<file path="src/rtl/decoder_pkg.sv">
// decoder_pkg: shared mode encoding for the scanning one-hot decoder
package decoder_pkg;
  typedef enum logic {DEC_DIRECT = 1'b0, DEC_SCAN = 1'b1} dec_mode_e;
endpackage

</file>
<file path="src/rtl/decoder_onehot.sv">
// decoder_onehot: combinational binary-to-one-hot with range flag (sel_i -> oh_o, in_range_o)
module decoder_onehot #(
  parameter int SEL_W = 3,
  parameter int OUT_W = 2**SEL_W
) (
  input  logic [SEL_W-1:0] sel_i,
  output logic [OUT_W-1:0] oh_o,
  output logic             in_range_o
);
  for (genvar i = 0; i < OUT_W; i++) begin : g_bit
    assign oh_o[i] = sel_i == SEL_W'(i);
  end
  assign in_range_o = |oh_o;
endmodule

</file>
<file path="src/rtl/decoder_scan.sv">
// decoder_scan: registered one-hot decoder, handshaked DIRECT select or self-timed SCAN walk (clk/rst_n, e_i, mode_i, in_*, dwell_i -> out_o, idx_o, wrap_o, err_o)
module decoder_scan
  import decoder_pkg::*;
#(
  parameter int SEL_W   = 3,
  parameter int OUT_W   = 2**SEL_W,
  parameter int DWELL_W = 8
) (
  input  logic               clk,
  input  logic               rst_n,
  input  logic               e_i,
  input  dec_mode_e          mode_i,
  input  logic [SEL_W-1:0]   in_i,
  input  logic               in_valid_i,
  output logic               in_ready_o,
  input  logic [DWELL_W-1:0] dwell_i,
  output logic [OUT_W-1:0]   out_o,
  output logic [SEL_W-1:0]   idx_o,
  output logic               wrap_o,
  output logic               err_o
);
  dec_mode_e          mode_q, mode_d;
  logic [SEL_W-1:0]   idx_q, idx_d, scan_idx, sel;
  logic [DWELL_W-1:0] cnt_q, cnt_d, scan_cnt;
  logic [OUT_W-1:0]   out_q, out_d, oh;
  logic               wrap_q, wrap_d, err_q, err_d, scan_wrap, in_range, accept, last;
  assign in_ready_o = e_i & (mode_i == DEC_DIRECT) & rst_n;
  assign accept     = in_valid_i & in_ready_o;
  assign last       = idx_q == SEL_W'(OUT_W - 1);
  // next scan position; entering SCAN restarts the walk at index 0
  always_comb begin
    scan_idx  = idx_q;
    scan_cnt  = cnt_q + DWELL_W'(1);
    scan_wrap = 1'b0;
    if (mode_q != DEC_SCAN) begin
      scan_idx = '0;
      scan_cnt = '0;
    end else if (cnt_q >= dwell_i) begin
      scan_cnt  = '0;
      scan_idx  = last ? '0 : idx_q + SEL_W'(1);
      scan_wrap = last;
    end
  end
  // single decoder shared by both modes: the raw select in DIRECT, the next scan index in SCAN
  assign sel = (mode_i == DEC_DIRECT) ? in_i : scan_idx;
  decoder_onehot #(.SEL_W(SEL_W), .OUT_W(OUT_W)) u_onehot (
    .sel_i     (sel),
    .oh_o      (oh),
    .in_range_o(in_range)
  );
  always_comb begin
    mode_d = mode_q;
    idx_d  = idx_q;
    cnt_d  = cnt_q;
    out_d  = out_q;
    wrap_d = 1'b0;
    err_d  = 1'b0;
    if (!e_i) begin
      out_d = '0;
    end else if (mode_i == DEC_DIRECT) begin
      mode_d = DEC_DIRECT;
      if (accept) begin
        out_d = oh;
        err_d = !in_range;
        idx_d = in_range ? in_i : idx_q;
      end
    end else begin
      mode_d = DEC_SCAN;
      idx_d  = scan_idx;
      cnt_d  = scan_cnt;
      out_d  = oh;
      wrap_d = scan_wrap;
    end
  end
  always_ff @(posedge clk or negedge rst_n) begin
    if (!rst_n) begin
      mode_q <= DEC_DIRECT;
      idx_q  <= '0;
      cnt_q  <= '0;
      out_q  <= '0;
      wrap_q <= 1'b0;
      err_q  <= 1'b0;
    end else begin
      mode_q <= mode_d;
      idx_q  <= idx_d;
      cnt_q  <= cnt_d;
      out_q  <= out_d;
      wrap_q <= wrap_d;
      err_q  <= err_d;
    end
  end
  assign out_o  = out_q;
  assign idx_o  = idx_q;
  assign wrap_o = wrap_q;
  assign err_o  = err_q;
endmodule

</file>
<file path="config.mk">
export PLATFORM = ihp-sg13g2
export DESIGN_NAME = decoder_scan
export DESIGN_NICKNAME = d
export VERILOG_FILES = /design/src/rtl/decoder_pkg.sv /design/src/rtl/decoder_onehot.sv /design/src/rtl/decoder_scan.sv
export SDC_FILE = /design/constraint.sdc
export NUM_CORES = 1
export LEC_CHECK = 0
export ABC_AREA = 1
export BUFFER_PORTS_ARGS = -buffer_cell sg13g2_buf_4
export CAP_MARGIN = 20
export CELL_PAD_IN_SITES_DETAIL_PLACEMENT = 2
export CELL_PAD_IN_SITES_GLOBAL_PLACEMENT = 2
export CORE_MARGIN = 35
export CORE_UTILIZATION = 30
export CTS_CLUSTER_DIAMETER = 150
export DETAILED_ROUTE_END_ITERATION = 12
export GPL_TIMING_DRIVEN = 0
export PLACE_DENSITY_LB_ADDON = 0.1
export SETUP_SLACK_MARGIN = 0.3
export SLEW_MARGIN = 5
export SYNTH_ARGS = -nofsm -noshare
export SYNTH_HDL_FRONTEND = slang
export SYNTH_SLANG_ARGS = --single-unit
</file>
<file path="constraint.sdc">
create_clock -name clk -period 1.2 [get_ports clk]
set_input_delay 0.24 -clock clk [delete_from_list [all_inputs] [get_ports clk]]
set_output_delay 0.24 -clock clk [all_outputs]
set_load 0.03 [all_outputs]
</file>
Word level (Yosys, flattened, before mapping)
Index checks and enable logic that the tools add are counted.
Widths: inputs -> output; s select.
{"block": "totals", "word_cells": 49, "reg_bits": 22, "output_inout_bits": 14}
{"block": "op_classes", "n_mux": 20, "n_eq_ne": 9, "n_bitwise": 4, "n_lt_le_gt_ge": 1, "n_addsub": 2, "n_reduce_logical": 7}
{"op": "$mux 8", "count": 5}
{"op": "$mux 3", "count": 7}
{"op": "$eq 3x3->1 const B", "count": 5}
{"op": "$add 8x1->8 const B", "count": 1}
{"op": "$ge 8x8->1", "count": 1}
{"op": "$mux 1", "count": 8}
{"op": "$reduce_or 8->1", "count": 1}
{"op": "$eq 3x2->1 const B", "count": 2}
{"op": "$reduce_bool 2->1", "count": 2}
{"op": "$add 3x1->3 const B", "count": 1}
{"op": "$and 1x1->1", "count": 3}
{"op": "$eq 3x1->1 const B", "count": 1}
{"op": "$logic_not 3->1", "count": 1}
{"op": "$ne 3x1->1 const B", "count": 1}
{"op": "$reduce_and 3->1", "count": 1}
{"op": "$reduce_and 2->1", "count": 1}
{"op": "$logic_not 1->1", "count": 1}
{"op": "$not 1->1", "count": 1}

Logic depth before layout (Yosys ltp)
Gate-level depths: netlist of the first run.
{"block": "depth", "depth_word": 11, "mapped_depth": 17, "depth_no_buf": 17}

Modules after synthesis
Synthesis of the first run repeated with hierarchy kept, for this count alone.
{"block": "unflattened", "cells_unflattened": 157, "hier_area_um2": 2238.9}
{"mod": "decoder_scan", "n_inst": 1, "seq_area_each_um2": 1077.8, "cells_each": 141, "area_per_inst_um2": 2068.3}
{"mod": "decoder_onehot", "n_inst": 1, "seq_area_each_um2": 0.0, "cells_each": 16, "area_per_inst_um2": 170.6}

Least setup slack after synthesis of the first run
No wires, ideal clock.
{"block": "synth_timing", "path_type": "in2reg", "startpoint": "in dwell_i[2]", "endpoint": "reg out_q[4], in the netlist out_o[4]", "t_arrival_ns": 1.077, "setup_slack_ns": 0.004, "setup_ns": 0.119, "required_ns": 1.081, "path_stages": 14, "path_cell_list": "nand2b_1 -> nor2_1 -> nor2_2 -> nand2_1 -> nand2_2 -> nand2_2 -> nand2_2 -> nand2_2 -> nand3_1 -> nand2_1 -> nand3_1 -> a21oi_2 -> nand2_1 -> nand2_1"}
{"block": "synth_via", "elab_chain_len": 8}
{"element": "start: declaration", "line_no": "decoder_scan.sv:16", "text": "input logic [DWELL_W-1:0] dwell_i,"}
{"element": "$ge 8x8->1 *", "line_no": "decoder_scan.sv:38", "text": "end else if (cnt_q >= dwell_i) begin"}
{"element": "$mux 3 *", "line_no": "decoder_scan.sv:38"}
{"element": "$mux 3 *", "line_no": "decoder_scan.sv:35", "text": "if (mode_q != DEC_SCAN) begin"}
{"element": "$mux 3 *", "line_no": "decoder_scan.sv:45", "text": "assign sel = (mode_i == DEC_DIRECT) ? in_i : scan_idx;"}
{"element": "$eq 3x3->1 *", "line_no": "decoder_onehot.sv:11", "text": "assign oh_o[i] = sel_i == SEL_W'(i);"}
{"element": "$mux 8", "line_no": "decoder_scan.sv:62", "text": "if (accept) begin"}
{"element": "$mux 8 *", "line_no": "decoder_scan.sv:60", "text": "end else if (mode_i == DEC_DIRECT) begin"}
{"element": "$mux 8 *", "line_no": "decoder_scan.sv:58", "text": "if (!e_i) begin"}
{"element": "end signal: assignment", "line_no": "decoder_scan.sv:87", "text": "out_q <= out_d;"}
{"element": "end: declaration", "line_no": "decoder_scan.sv:25", "text": "logic [OUT_W-1:0] out_q, out_d, oh;"}
Every way passes the cells marked *; elsewhere a longest branch is shown, timed or not. The select of a mux whose other input is x is not followed.
A chain may end at the register's enable or synchronous reset.

Worst setup path after layout of the first run
{"block": "layout_timing", "startpoint": "reg cnt_q[4]", "endpoint": "reg out_q[6], in the netlist out_o[6]"}
{"block": "layout_via", "elab_chain_len": 8}
{"element": "start: declaration", "line_no": "decoder_scan.sv:24", "text": "logic [DWELL_W-1:0] cnt_q, cnt_d, scan_cnt;"}
{"element": "start signal: assignment", "line_no": "decoder_scan.sv:86", "text": "cnt_q <= cnt_d;"}
{"element": "$ge 8x8->1 *", "line_no": "decoder_scan.sv:38"}
{"element": "$mux 3 *", "line_no": "decoder_scan.sv:38"}
{"element": "$mux 3 *", "line_no": "decoder_scan.sv:35"}
{"element": "$mux 3 *", "line_no": "decoder_scan.sv:45"}
{"element": "$eq 3x3->1 *", "line_no": "decoder_onehot.sv:11"}
{"element": "$mux 8", "line_no": "decoder_scan.sv:62"}
{"element": "$mux 8 *", "line_no": "decoder_scan.sv:60"}
{"element": "$mux 8 *", "line_no": "decoder_scan.sv:58"}
Marked as above.

==> results of run 1 <==
-- sequential cells by signal, summed over array words and instances, names as in the netlist --
| signal | cells |
|---|---|
| cnt_q | 8 |
| out_o | 8 |
| idx_o | 3 |
| mode_q | 1 |
| wrap_o | 1 |
-- placed cells by master, fill, tap and decap left out, drive strengths merged --
master and instances:
a21oi 6, a22oi 3, and2 1, buf 56, dfrbpq 21, inv 23
mux2 1, nand2 46, nand2b 4, nand3 7, nand3b 1, nand4 2
nor2 24, nor2b 2, nor3 5, nor4 1, o21ai 3, tielo 1
xnor2 4
-- stage by stage --
stage | setup slack [ns] | TNS [ns] | hold slack (ns)
4_1_cts | -0.1621 | -1.394 | 0.2041
3_5_place_dp | -0.4231 | -4.067 | 0.2927
6_report | -0.2026 | -1.552 | 0.2145
3_3_place_gp | -0.2588 | -2.330 | 0.2879
5_1_grt | -0.3417 | -3.060 | 0.2097
2_1_floorplan | 0.008029 | 0 | 0.2877
-- report_power, final --
part	internal [mW]	total, mW	switching (mW)
registers	1.05	1.10	0.0445
clock network	0.161	0.337	0.176
logic	0.182	0.396	0.213
total	1.40	1.83	0.434
-- worst max-delay path, stage by stage, from the launching register on --
cell and delay [ns]:
dfrbpq_2 0.20, inv_2 0.03, o21ai_1 0.13, nor2_2 0.06
nand2_2 0.04, nand2_2 0.04, nand2_2 0.03, nand2_2 0.05
nand2_2 0.06, buf_2 0.09, nand2_2 0.05, nand3b_1 0.07
nand3_1 0.14, buf_1 0.11, nor2_2 0.08, nand2_1 0.06
nand2_1 0.04
-- layout make-up --
cell class / instances / share of cell area, %
multi-input cells: 110 / 35.79
clock inverters: 3 / 0.5263
flip-flops and latches: 21 / 33.39
clock buffers: 5 / 2.339
inverters: 20 / 4.269
tie cells: 1 / 0.2339
plain buffers: 1 / 0.2339
repair buffers: 50 / 23.22
-- path summary, 6_finish.rpt --
kind / end / slack, ns / cells past startpoint
worst max-delay path: out_o[6] / -0.20 / 16
max in group asynchronous: cnt_q[4] / 0.47 / 4
worst min-delay path: mode_q / 0.21 / 2
min in group asynchronous: idx_o[1] / 0.33 / 3
worst max register to register: out_o[6] / -0.20 / 16
worst min register to register: out_o[3] / 0.30 / 2
-- per-layer routing --
metal	up-vias	track usage [%]	wire [um]
Metal3	4	5.092	2284
Metal2	513	8.766	3487
Metal4	0	0	34
Metal5	-	0	0
Metal1	612	-	-
-- repair_timing --
action	4_1_cts	5_1_grt
pin swaps	17	16
endpoints found under the setup margin	21	21
gates resized for setup	34	18
setup buffers	12	5
hold buffers	0	0
-- cell families (layout without fill, tap and decap cells) --
kind of cell	Yosys count	count (layout)	share of synthesized area [%]
other cells	1	1	0.3402
xor+xnor	4	4	2.721
simple gates	93	93	36.31
buf+inv	21	79	5.953
flops	21	21	48.22
compound gates	12	12	5.607
mux	1	1	0.8504
==> run_results.csv, run 1 <==
group,metric,value,unit
setup_path,critPathArrivalTime,1.48,ns
layout,finalNonFillerCells,211,
status,status,"finished, violations left",
logic_synthesis,yosysTopAreaCell,"dfrbpq_1",
drt,ant_nets,0,
sta,drv_slew,0,
logic_synthesis,synth_most_common_cell,"nand2_1",
status,violations,"setup timing",
placement,place_area,0.002598,sq mm
grt,grt_pass1_vias,1297,
logic_synthesis,synth.distinct_cells,25,
grt,grt_pass1_wl,8.863,mm
setup_path,end_kind,"flip-flop",
drt,dr.pass1.iters,4,
sta,fin_skew,0.004476,ns
floorplanning,ios,30,
grt,grt_remaining_overflow,0,
setup_path,cp_data_required_time,1.28,ns
drt,wl,5.806,mm
layout,final_core_util,46.53,%
sta,setup_slack,-0.2026,ns
floorplanning,rows,21,
logic_synthesis,ys_ff_latch,21,
sta,rsz0062_at_grt,"true",
logic_synthesis,ys_warn_count,1,
cts,cts_tree,"built",
logic_synthesis,syn_area,0.002134,sq mm
logic_synthesis,synth_area_leaders,"dfrbpq_1, nand2_1, nor2_1, inv_1, nand2_2",
layout,regArea,0.001036,sq mm
floorplanning,tapCellCount,0,
logic_synthesis,syn_nets,169,
layout,multi_input_area,0.001110,sq mm
cts,clkTransAtPathRegs,0.05,ns
cts,clock_latency,0.20,ns
setup_path,crit_fanout,5,
layout,final_area,0.003103,sq mm
sta,fmax,713.0,MHz
sta,drv_fanout,0,
layout,num-nets-final,226,
logic_synthesis,netlist_instances,153,
floorplanning,dieHeight,154.3,um
cts,htreeDepth,2,
placement,dp.cells,186,
sta,fin_crit,1.403,ns
grt,antenna_found_initial,0,
setup_path,crit_type,"reg2reg",
logic_synthesis,seq_area_frac_synth,48.22,%
drt,via_per_inst,5.351,
cts,cts-root-buf,"buf_4",
logic_synthesis,avgSynthCellArea,13.95,sq um
layout,area_growth,45.41,%
cts,cts_made_buffers,5,
floorplanning,initial_utilization,32.00,%
layout,num_antenna_cells,0,
sta,period_share,116.9,%
setup_path,critPathLaunch,"cnt_q[4]",
grt,grt_max_degree,9,
pwr,power,1.830,mW
logic_synthesis,synth_commonest_cells,"nand2_1, dfrbpq_1, nor2_1",
hold_path,min-delay-start,"e_i",
placement,gp_congestion,0.4900,
cts,cts_buffer_depth,2,
sta,worst_pin_slew,0.2418,ns
drt,drt_iter0_markers,67,
cts,clock_sinks,21,
floorplanning,fp.dieW,154.3,um
setup_path,rr_startpoint,"cnt_q[4]",
sta,setup_violations,11,
drt,routedWlPerCell,27.52,um
floorplanning,coreArea,0.006668,sq mm
run,max_cap_viol_count,0,
sta,hold_viol,0,
placement,hpwl,4.451,mm
grt,grt_use_total,3.369,%
logic_synthesis,synth_top_area_share,48.22,%
sta,maxSlewHeadroom,90.35,%
hold_path,hp-class,"in2reg",
pwr,leakage,239.3,nW
drt,via_count,1129,
layout,fillers,445,
placement,portBuffers,28,
setup_path,start_kind,"flip-flop",
floorplanning,die_area,0.02382,sq mm
drt,drc,0,
logic_synthesis,ys.flop_type,"dfrbpq_1",
layout,drive_gt1_share,45.02,%
pwr,ir_drop,5724,uV
pwr,power.density,589.8,mW/mm^2
Power figures use the tool's default switching activity.
==> run 2: changes to the inputs <==
--- a/config.mk
+++ b/config.mk
@@ -8,14 +8,12 @@
 export ABC_AREA = 1
 export BUFFER_PORTS_ARGS = -buffer_cell sg13g2_buf_4
 export CAP_MARGIN = 20
-export CELL_PAD_IN_SITES_DETAIL_PLACEMENT = 2
-export CELL_PAD_IN_SITES_GLOBAL_PLACEMENT = 2
 export CORE_MARGIN = 35
-export CORE_UTILIZATION = 30
+export CORE_UTILIZATION = 48
 export CTS_CLUSTER_DIAMETER = 150
 export DETAILED_ROUTE_END_ITERATION = 12
 export GPL_TIMING_DRIVEN = 0
-export PLACE_DENSITY_LB_ADDON = 0.1
+export PLACE_DENSITY = 0.76
 export SETUP_SLACK_MARGIN = 0.3
 export SLEW_MARGIN = 5
 export SYNTH_ARGS = -nofsm -noshare
==> run 2 against run 1 <==
Compared with the run above: the run still ends with setup timing unresolved; die area is 22% lower; sequential share of layout area is 0.86 points higher; via count is 4.6% higher; sequential power hardly changed; final cell count is 4.3% higher; clock power is 28% lower; combinational power is 5% lower; worst hold slack hardly changed; critical endpoint is now out_o[4].
==> run_results.csv, run 2 (same netlist as run 1, synthesis figures left out) <==
group,metric,value,unit
status,status,"finished, violations left",
status,violations,"setup timing",
layout,num_antenna_cells,0,
sta,drv_fanout,0,
pwr,power.density,564.6,mW/mm^2
pwr,power,1.711,mW
sta,drv_slew,0,
sta,worst_pin_slew,0.2813,ns
setup_path,crit_buf_inv,1,
floorplanning,tapCellCount,0,
grt,grt_use_total,3.799,%
layout,final_common_cell,"nand2_1",
setup_path,reg2reg_depth,14,
floorplanning,initial_utilization,53.26,%
hold_path,min-delay-start,"e_i",
setup_path,crit_path_top_delay_cell,"dfrbpq_2",
sta,fin_crit,1.310,ns
setup_path,cpPeakStageDelay,0.21,ns
placement,portBuffers,28,
sta,whs,0.2145,ns
sta,period_share,109.2,%
cts,clock_latency,0.20,ns
hold_path,min_to,"mode_q",
layout,finalNonFillerCells,220,
sta,rsz0062_at_grt,"true",
layout,final_core_util,75.63,%
grt,grt_pass1_wl,7.725,mm
floorplanning,fp.dieW,136.7,um
floorplanning,die_area,0.01868,sq mm
setup_path,critPathArrivalTime,1.40,ns
drt,drc,0,
sta,setup_violations,16,
setup_path,crit_fanout,5,
sta,tns,-1.290,ns
run,max_cap_viol_count,0,
grt,antenna_found_initial,0,
setup_path,crit_family,"simple AND/OR/NAND/NOR gates",
cts,htreeDepth,2,
setup_path,rrSetupSlack,-0.11,ns
sta,maxSlewHeadroom,88.78,%
layout,num-nets-final,235,
drt,ant_nets,0,
setup_path,cp_data_required_time,1.29,ns
placement,dp.cells,186,
setup_path,start_kind,"flip-flop",
setup_path,end_kind,"flip-flop",
cts,cts-root-buf,"buf_2",
layout,drive_gt1_share,35.45,%
cts,clkTransAtPathRegs,0.07,ns
cts,cts_tree,"built",
setup_path,crit_type,"reg2reg",
placement,place_area,0.002598,sq mm
setup_path,worstPathCellList,"xnor2_1, nand3_1, nand2_1, nand2_2, nand2_2, nand2_2, nand2_2, nand3_1, nand3_1, nand2_2, buf_1, nor2_2, nand2_1, nand2_1",
drt,routedWlPerCell,23.39,um
sta,setup_slack,-0.1102,ns
drt,via_count,1181,
floorplanning,dieHeight,136.7,um
placement,hpwl,3.731,mm
grt,grt_max_degree,9,
grt,grt_pass1_vias,1178,
layout,area_growth,42.01,%
cts,clock_sinks,21,
setup_path,crit_top_cell,"nand2_2",
cts,cts_buffer_depth,2,
floorplanning,ios,30,
cts,cts_made_buffers,5,
hold_path,holdPathStages,2,
grt,grt_remaining_overflow,0,
hold_path,hp-class,"in2reg",
placement,gp_congestion,0.5178,
layout,final_cell_mix,"nand2_1, buf_1, buf_4, inv_1, dfrbpq_1",
floorplanning,coreArea,0.004006,sq mm
setup_path,r2r-end,"out_o[4]",
drt,dr.pass1.iters,4,
floorplanning,rows,16,
sta,fmax,763.3,MHz
sta,fin_skew,0.008362,ns
drt,wl,5.145,mm
pwr,leakage,83.58,nW
drt,via_per_inst,5.368,
sta,hold_viol,0,
pwr,ir_drop,2525,uV
layout,final_area,0.003030,sq mm
placement,post-place-ws,-0.3827,ns
setup_path,rr_startpoint,"cnt_q[2]",
drt,drt_iter0_markers,62,
[run 2: cell count changes in the layout (fill, tap and decap cells not counted), sizes merged]
cell and delta:
buf +9
[run 2: metal layers]
metal | GRT usage, % | wire length (um) | up-vias
Metal1 | - | - | 630
Metal2 | 9.697 | 2955 | 530
Metal3 | 5.902 | 2103 | 21
Metal4 | 0 | 85 | 0
Metal5 | 0 | 0 | -
[run 2: repair_timing]
action,CTS,global route
setup endpoints to repair,21,22
hold endpoints to repair,0,0
hold buffers,0,0
pin swaps,6,2
gates resized for setup,22,12
setup buffers,18,8
[run 2: power by group]
group          total [mW]  internal, mW  switching (mW)
sequential           1.09          1.05          0.0400
clock               0.243        0.0907           0.153
combinational       0.378         0.175           0.203
[run 2: layout make-up]
| class | instances | area (sq um) |
|---|---|---|
| Fill cell | 176 | 976.1 |
| Inverter | 20 | 130.6 |
| Tie cell | 1 | 7.258 |
| Clock buffer | 5 | 45.36 |
| Buffer | 1 | 7.258 |
| Clock inverter | 3 | 16.33 |
| Sequential cell | 21 | 1038 |
| Multi-Input combinational cell | 110 | 1056 |
| Timing Repair Buffer | 59 | 729.4 |
[run 2: worst max path at each step]
stage                    start        to  depth (start not counted)
finish                cnt_q[2]  out_o[4]                         14
global route          cnt_q[2]  out_o[4]                         13
CTS                   cnt_q[2]  out_o[4]                         13
detailed placement       rst_n  out_o[4]                         10
global placement    dwell_i[3]  out_o[2]                         16
floorplan           dwell_i[3]  out_o[4]                         15
==> run 3: changes to the inputs <==
--- a/config.mk
+++ b/config.mk
@@ -6,13 +6,12 @@
 export NUM_CORES = 1
 export LEC_CHECK = 0
 export ABC_AREA = 1
-export BUFFER_PORTS_ARGS = -buffer_cell sg13g2_buf_4
 export CAP_MARGIN = 20
 export CORE_MARGIN = 35
-export CORE_UTILIZATION = 48
+export CORE_UTILIZATION = 55
 export CTS_CLUSTER_DIAMETER = 150
 export DETAILED_ROUTE_END_ITERATION = 12
-export GPL_TIMING_DRIVEN = 0
+export DONT_BUFFER_PORTS = 1
 export PLACE_DENSITY = 0.76
 export SETUP_SLACK_MARGIN = 0.3
 export SLEW_MARGIN = 5
==> run 3 against run 2 <==
Compared with the run above: combinational power decreased by 31%; non-clock buffer count down 37; the flow still finishes with violations (setup timing); sequential power is essentially flat; routed wire length fell by 14%; critical path depth fell by 1; maximum frequency rose by 1.4%; clock skew grew 0.0038 ns; worst hold slack worse by 0.090 ns; critical endpoint is now out_o[1]; first-iteration DRC count increased by 6.5%.
==> run_results.csv, run 3 (same netlist as run 1, synthesis figures left out) <==
group,metric,value,unit
setup_path,cpPeakStageDelay,0.22,ns
layout,multi_input_area,0.001036,sq mm
setup_path,reg2reg_depth,13,
sta,hold_viol,0,
layout,area_growth,14.46,%
floorplanning,ios,30,
floorplanning,rows,15,
drt,dr.pass1.iters,4,
drt,drt-metal2-wl,2.335,mm
hold_path,holdPathStages,1,
grt,grt_use_total,3.390,%
status,status,"finished, violations left",
drt,drt_iter0_markers,66,
layout,finalNonFillerCells,183,
cts,clkTransAtPathRegs,0.07,ns
placement,gp_congestion,0.5072,
grt,antenna_found_initial,0,
grt,grt_pass1_vias,1031,
cts,cts-root-buf,"buf_2",
placement,dp.cells,170,
setup_path,critPathArrivalTime,1.36,ns
layout,drive_gt1_share,24.04,%
sta,period_share,107.7,%
cts,htreeDepth,2,
setup_path,cp_data_required_time,1.27,ns
setup_path,end_kind,"flip-flop",
cts,cts_tree,"built",
pwr,ir_drop,4360,uV
floorplanning,coreArea,0.003511,sq mm
layout,final_core_util,69.56,%
layout,num-nets-final,198,
floorplanning,die_area,0.01750,sq mm
floorplanning,fp.dieW,132.3,um
hold_path,hp-class,"in2reg",
sta,drv_fanout,0,
drt,via_per_inst,5.552,
layout,final_cell_mix,"nand2_1, inv_1, buf_1, dfrbpq_1, nor2_1",
setup_path,rrSetupSlack,-0.09,ns
sta,rsz0062_at_grt,"true",
drt,via_count,1016,
drt,wl_metal4,93,um
setup_path,worstPathCellList,"xnor2_1, nand3_1, nand2_2, nand2_2, nand2_2, nand2_2, nand2_2, nand4_1, nand3_1, nand2_2, nor2_2, nand2_1, nand2_1",
floorplanning,dieHeight,132.3,um
floorplanning,tapCellCount,0,
sta,fin_crit,1.293,ns
sta,drv_slew,0,
drt,drc,0,
layout,num_antenna_cells,0,
layout,fillers,173,
pwr,power.density,655.0,mW/mm^2
placement,hpwl,3.569,mm
setup_path,crit_path_top_delay_cell,"dfrbpq_2",
sta,fmax,773.7,MHz
cts,clock_latency,0.19,ns
layout,regArea,0.001036,sq mm
drt,ant_nets,0,
setup_path,rr_startpoint,"cnt_q[2]",
setup_path,r2r-end,"out_o[1]",
grt,grt_max_degree,24,
drt,wl,4.432,mm
grt,grt_remaining_overflow,0,
sta,tns,-0.9064,ns
status,violations,"setup timing",
placement,post-place-ws,-0.1072,ns
cts,cts_buffer_depth,2,
placement,place_area,0.002279,sq mm
setup_path,start_kind,"flip-flop",
setup_path,crit_fanout,5,
setup_path,path_depth,13,
sta,worst_pin_slew,0.1771,ns
cts,cts_made_buffers,5,
drt,routedWlPerCell,24.22,um
run,max_cap_viol_count,0,
sta,whs,0.1242,ns
grt,grt_pass1_wl,6.544,mm
drt,wl_metal3,2.003,mm
hold_path,min_to,"mode_q",
sta,setup_slack,-0.09255,ns
layout,final_common_cell,"nand2_1",
hold_path,min-delay-start,"e_i",
sta,setup_violations,18,
sta,maxSlewHeadroom,92.94,%
setup_path,crit_type,"reg2reg",
placement,portBuffers,0,
setup_path,crit_buf_inv,0,
setup_path,crit_top_cell,"nand2_2",
cts,hold_buffers,0,
cts,clock_sinks,21,
layout,final_area,0.002442,sq mm
setup_path,crit_family,"simple AND/OR/NAND/NOR gates",
sta,fin_skew,0.01215,ns
pwr,leakage,78.91,nW
floorplanning,initial_utilization,60.78,%
pwr,power,1.600,mW
run 3: cell type report:
cell class                 instances  share of cell area, %
clock buffer                       5                  1.857
clock inverter                     3                 0.6686
inverter                          20                  5.201
sequential                        21                  42.42
tie                                1                 0.2972
multi-input combinational        110                  42.42
timing repair buffer              23                  7.132
run 3: what timing repair did:
action,4_1_cts,5_1_grt
endpoints found under the setup margin,20,22
setup buffers,3,2
gates resized for setup,6,13
pin swaps,5,6
run 3: how the worst max path moves through the flow:
stage | from | end | slack, ns
2_1_floorplan | dwell_i[3] | out_o[4] | 0.008
3_3_place_gp | dwell_i[3] | out_o[4] | -0.07
3_5_place_dp | dwell_i[3] | out_o[1] | -0.11
4_1_cts | cnt_q[2] | out_o[4] | -0.08
5_1_grt | cnt_q[3] | out_o[4] | -0.21
6_report | cnt_q[2] | out_o[1] | -0.09
run 3: power breakdown:
part	total (mW)	internal (mW)	switching, mW
registers	1.10	1.05	0.0491
clock network	0.242	0.0909	0.151
logic	0.261	0.104	0.157
total	1.60	1.24	0.357
run 3: metal layers:
metal,GRT usage (%),part of all wire [%],up-vias
Metal1,-,-,553
Metal2,7.945,53,447
Metal3,5.818,45,16
Metal4,0,2.1,0
Metal5,0,0,-
run 3: worst reg2reg max path: cells and delay by family, from the launching register on:
kind / cells / stage delay (ns)
AND/OR/NAND/NOR: 12 / 0.86
flip-flops: 1 / 0.22
XOR/XNOR: 1 / 0.09
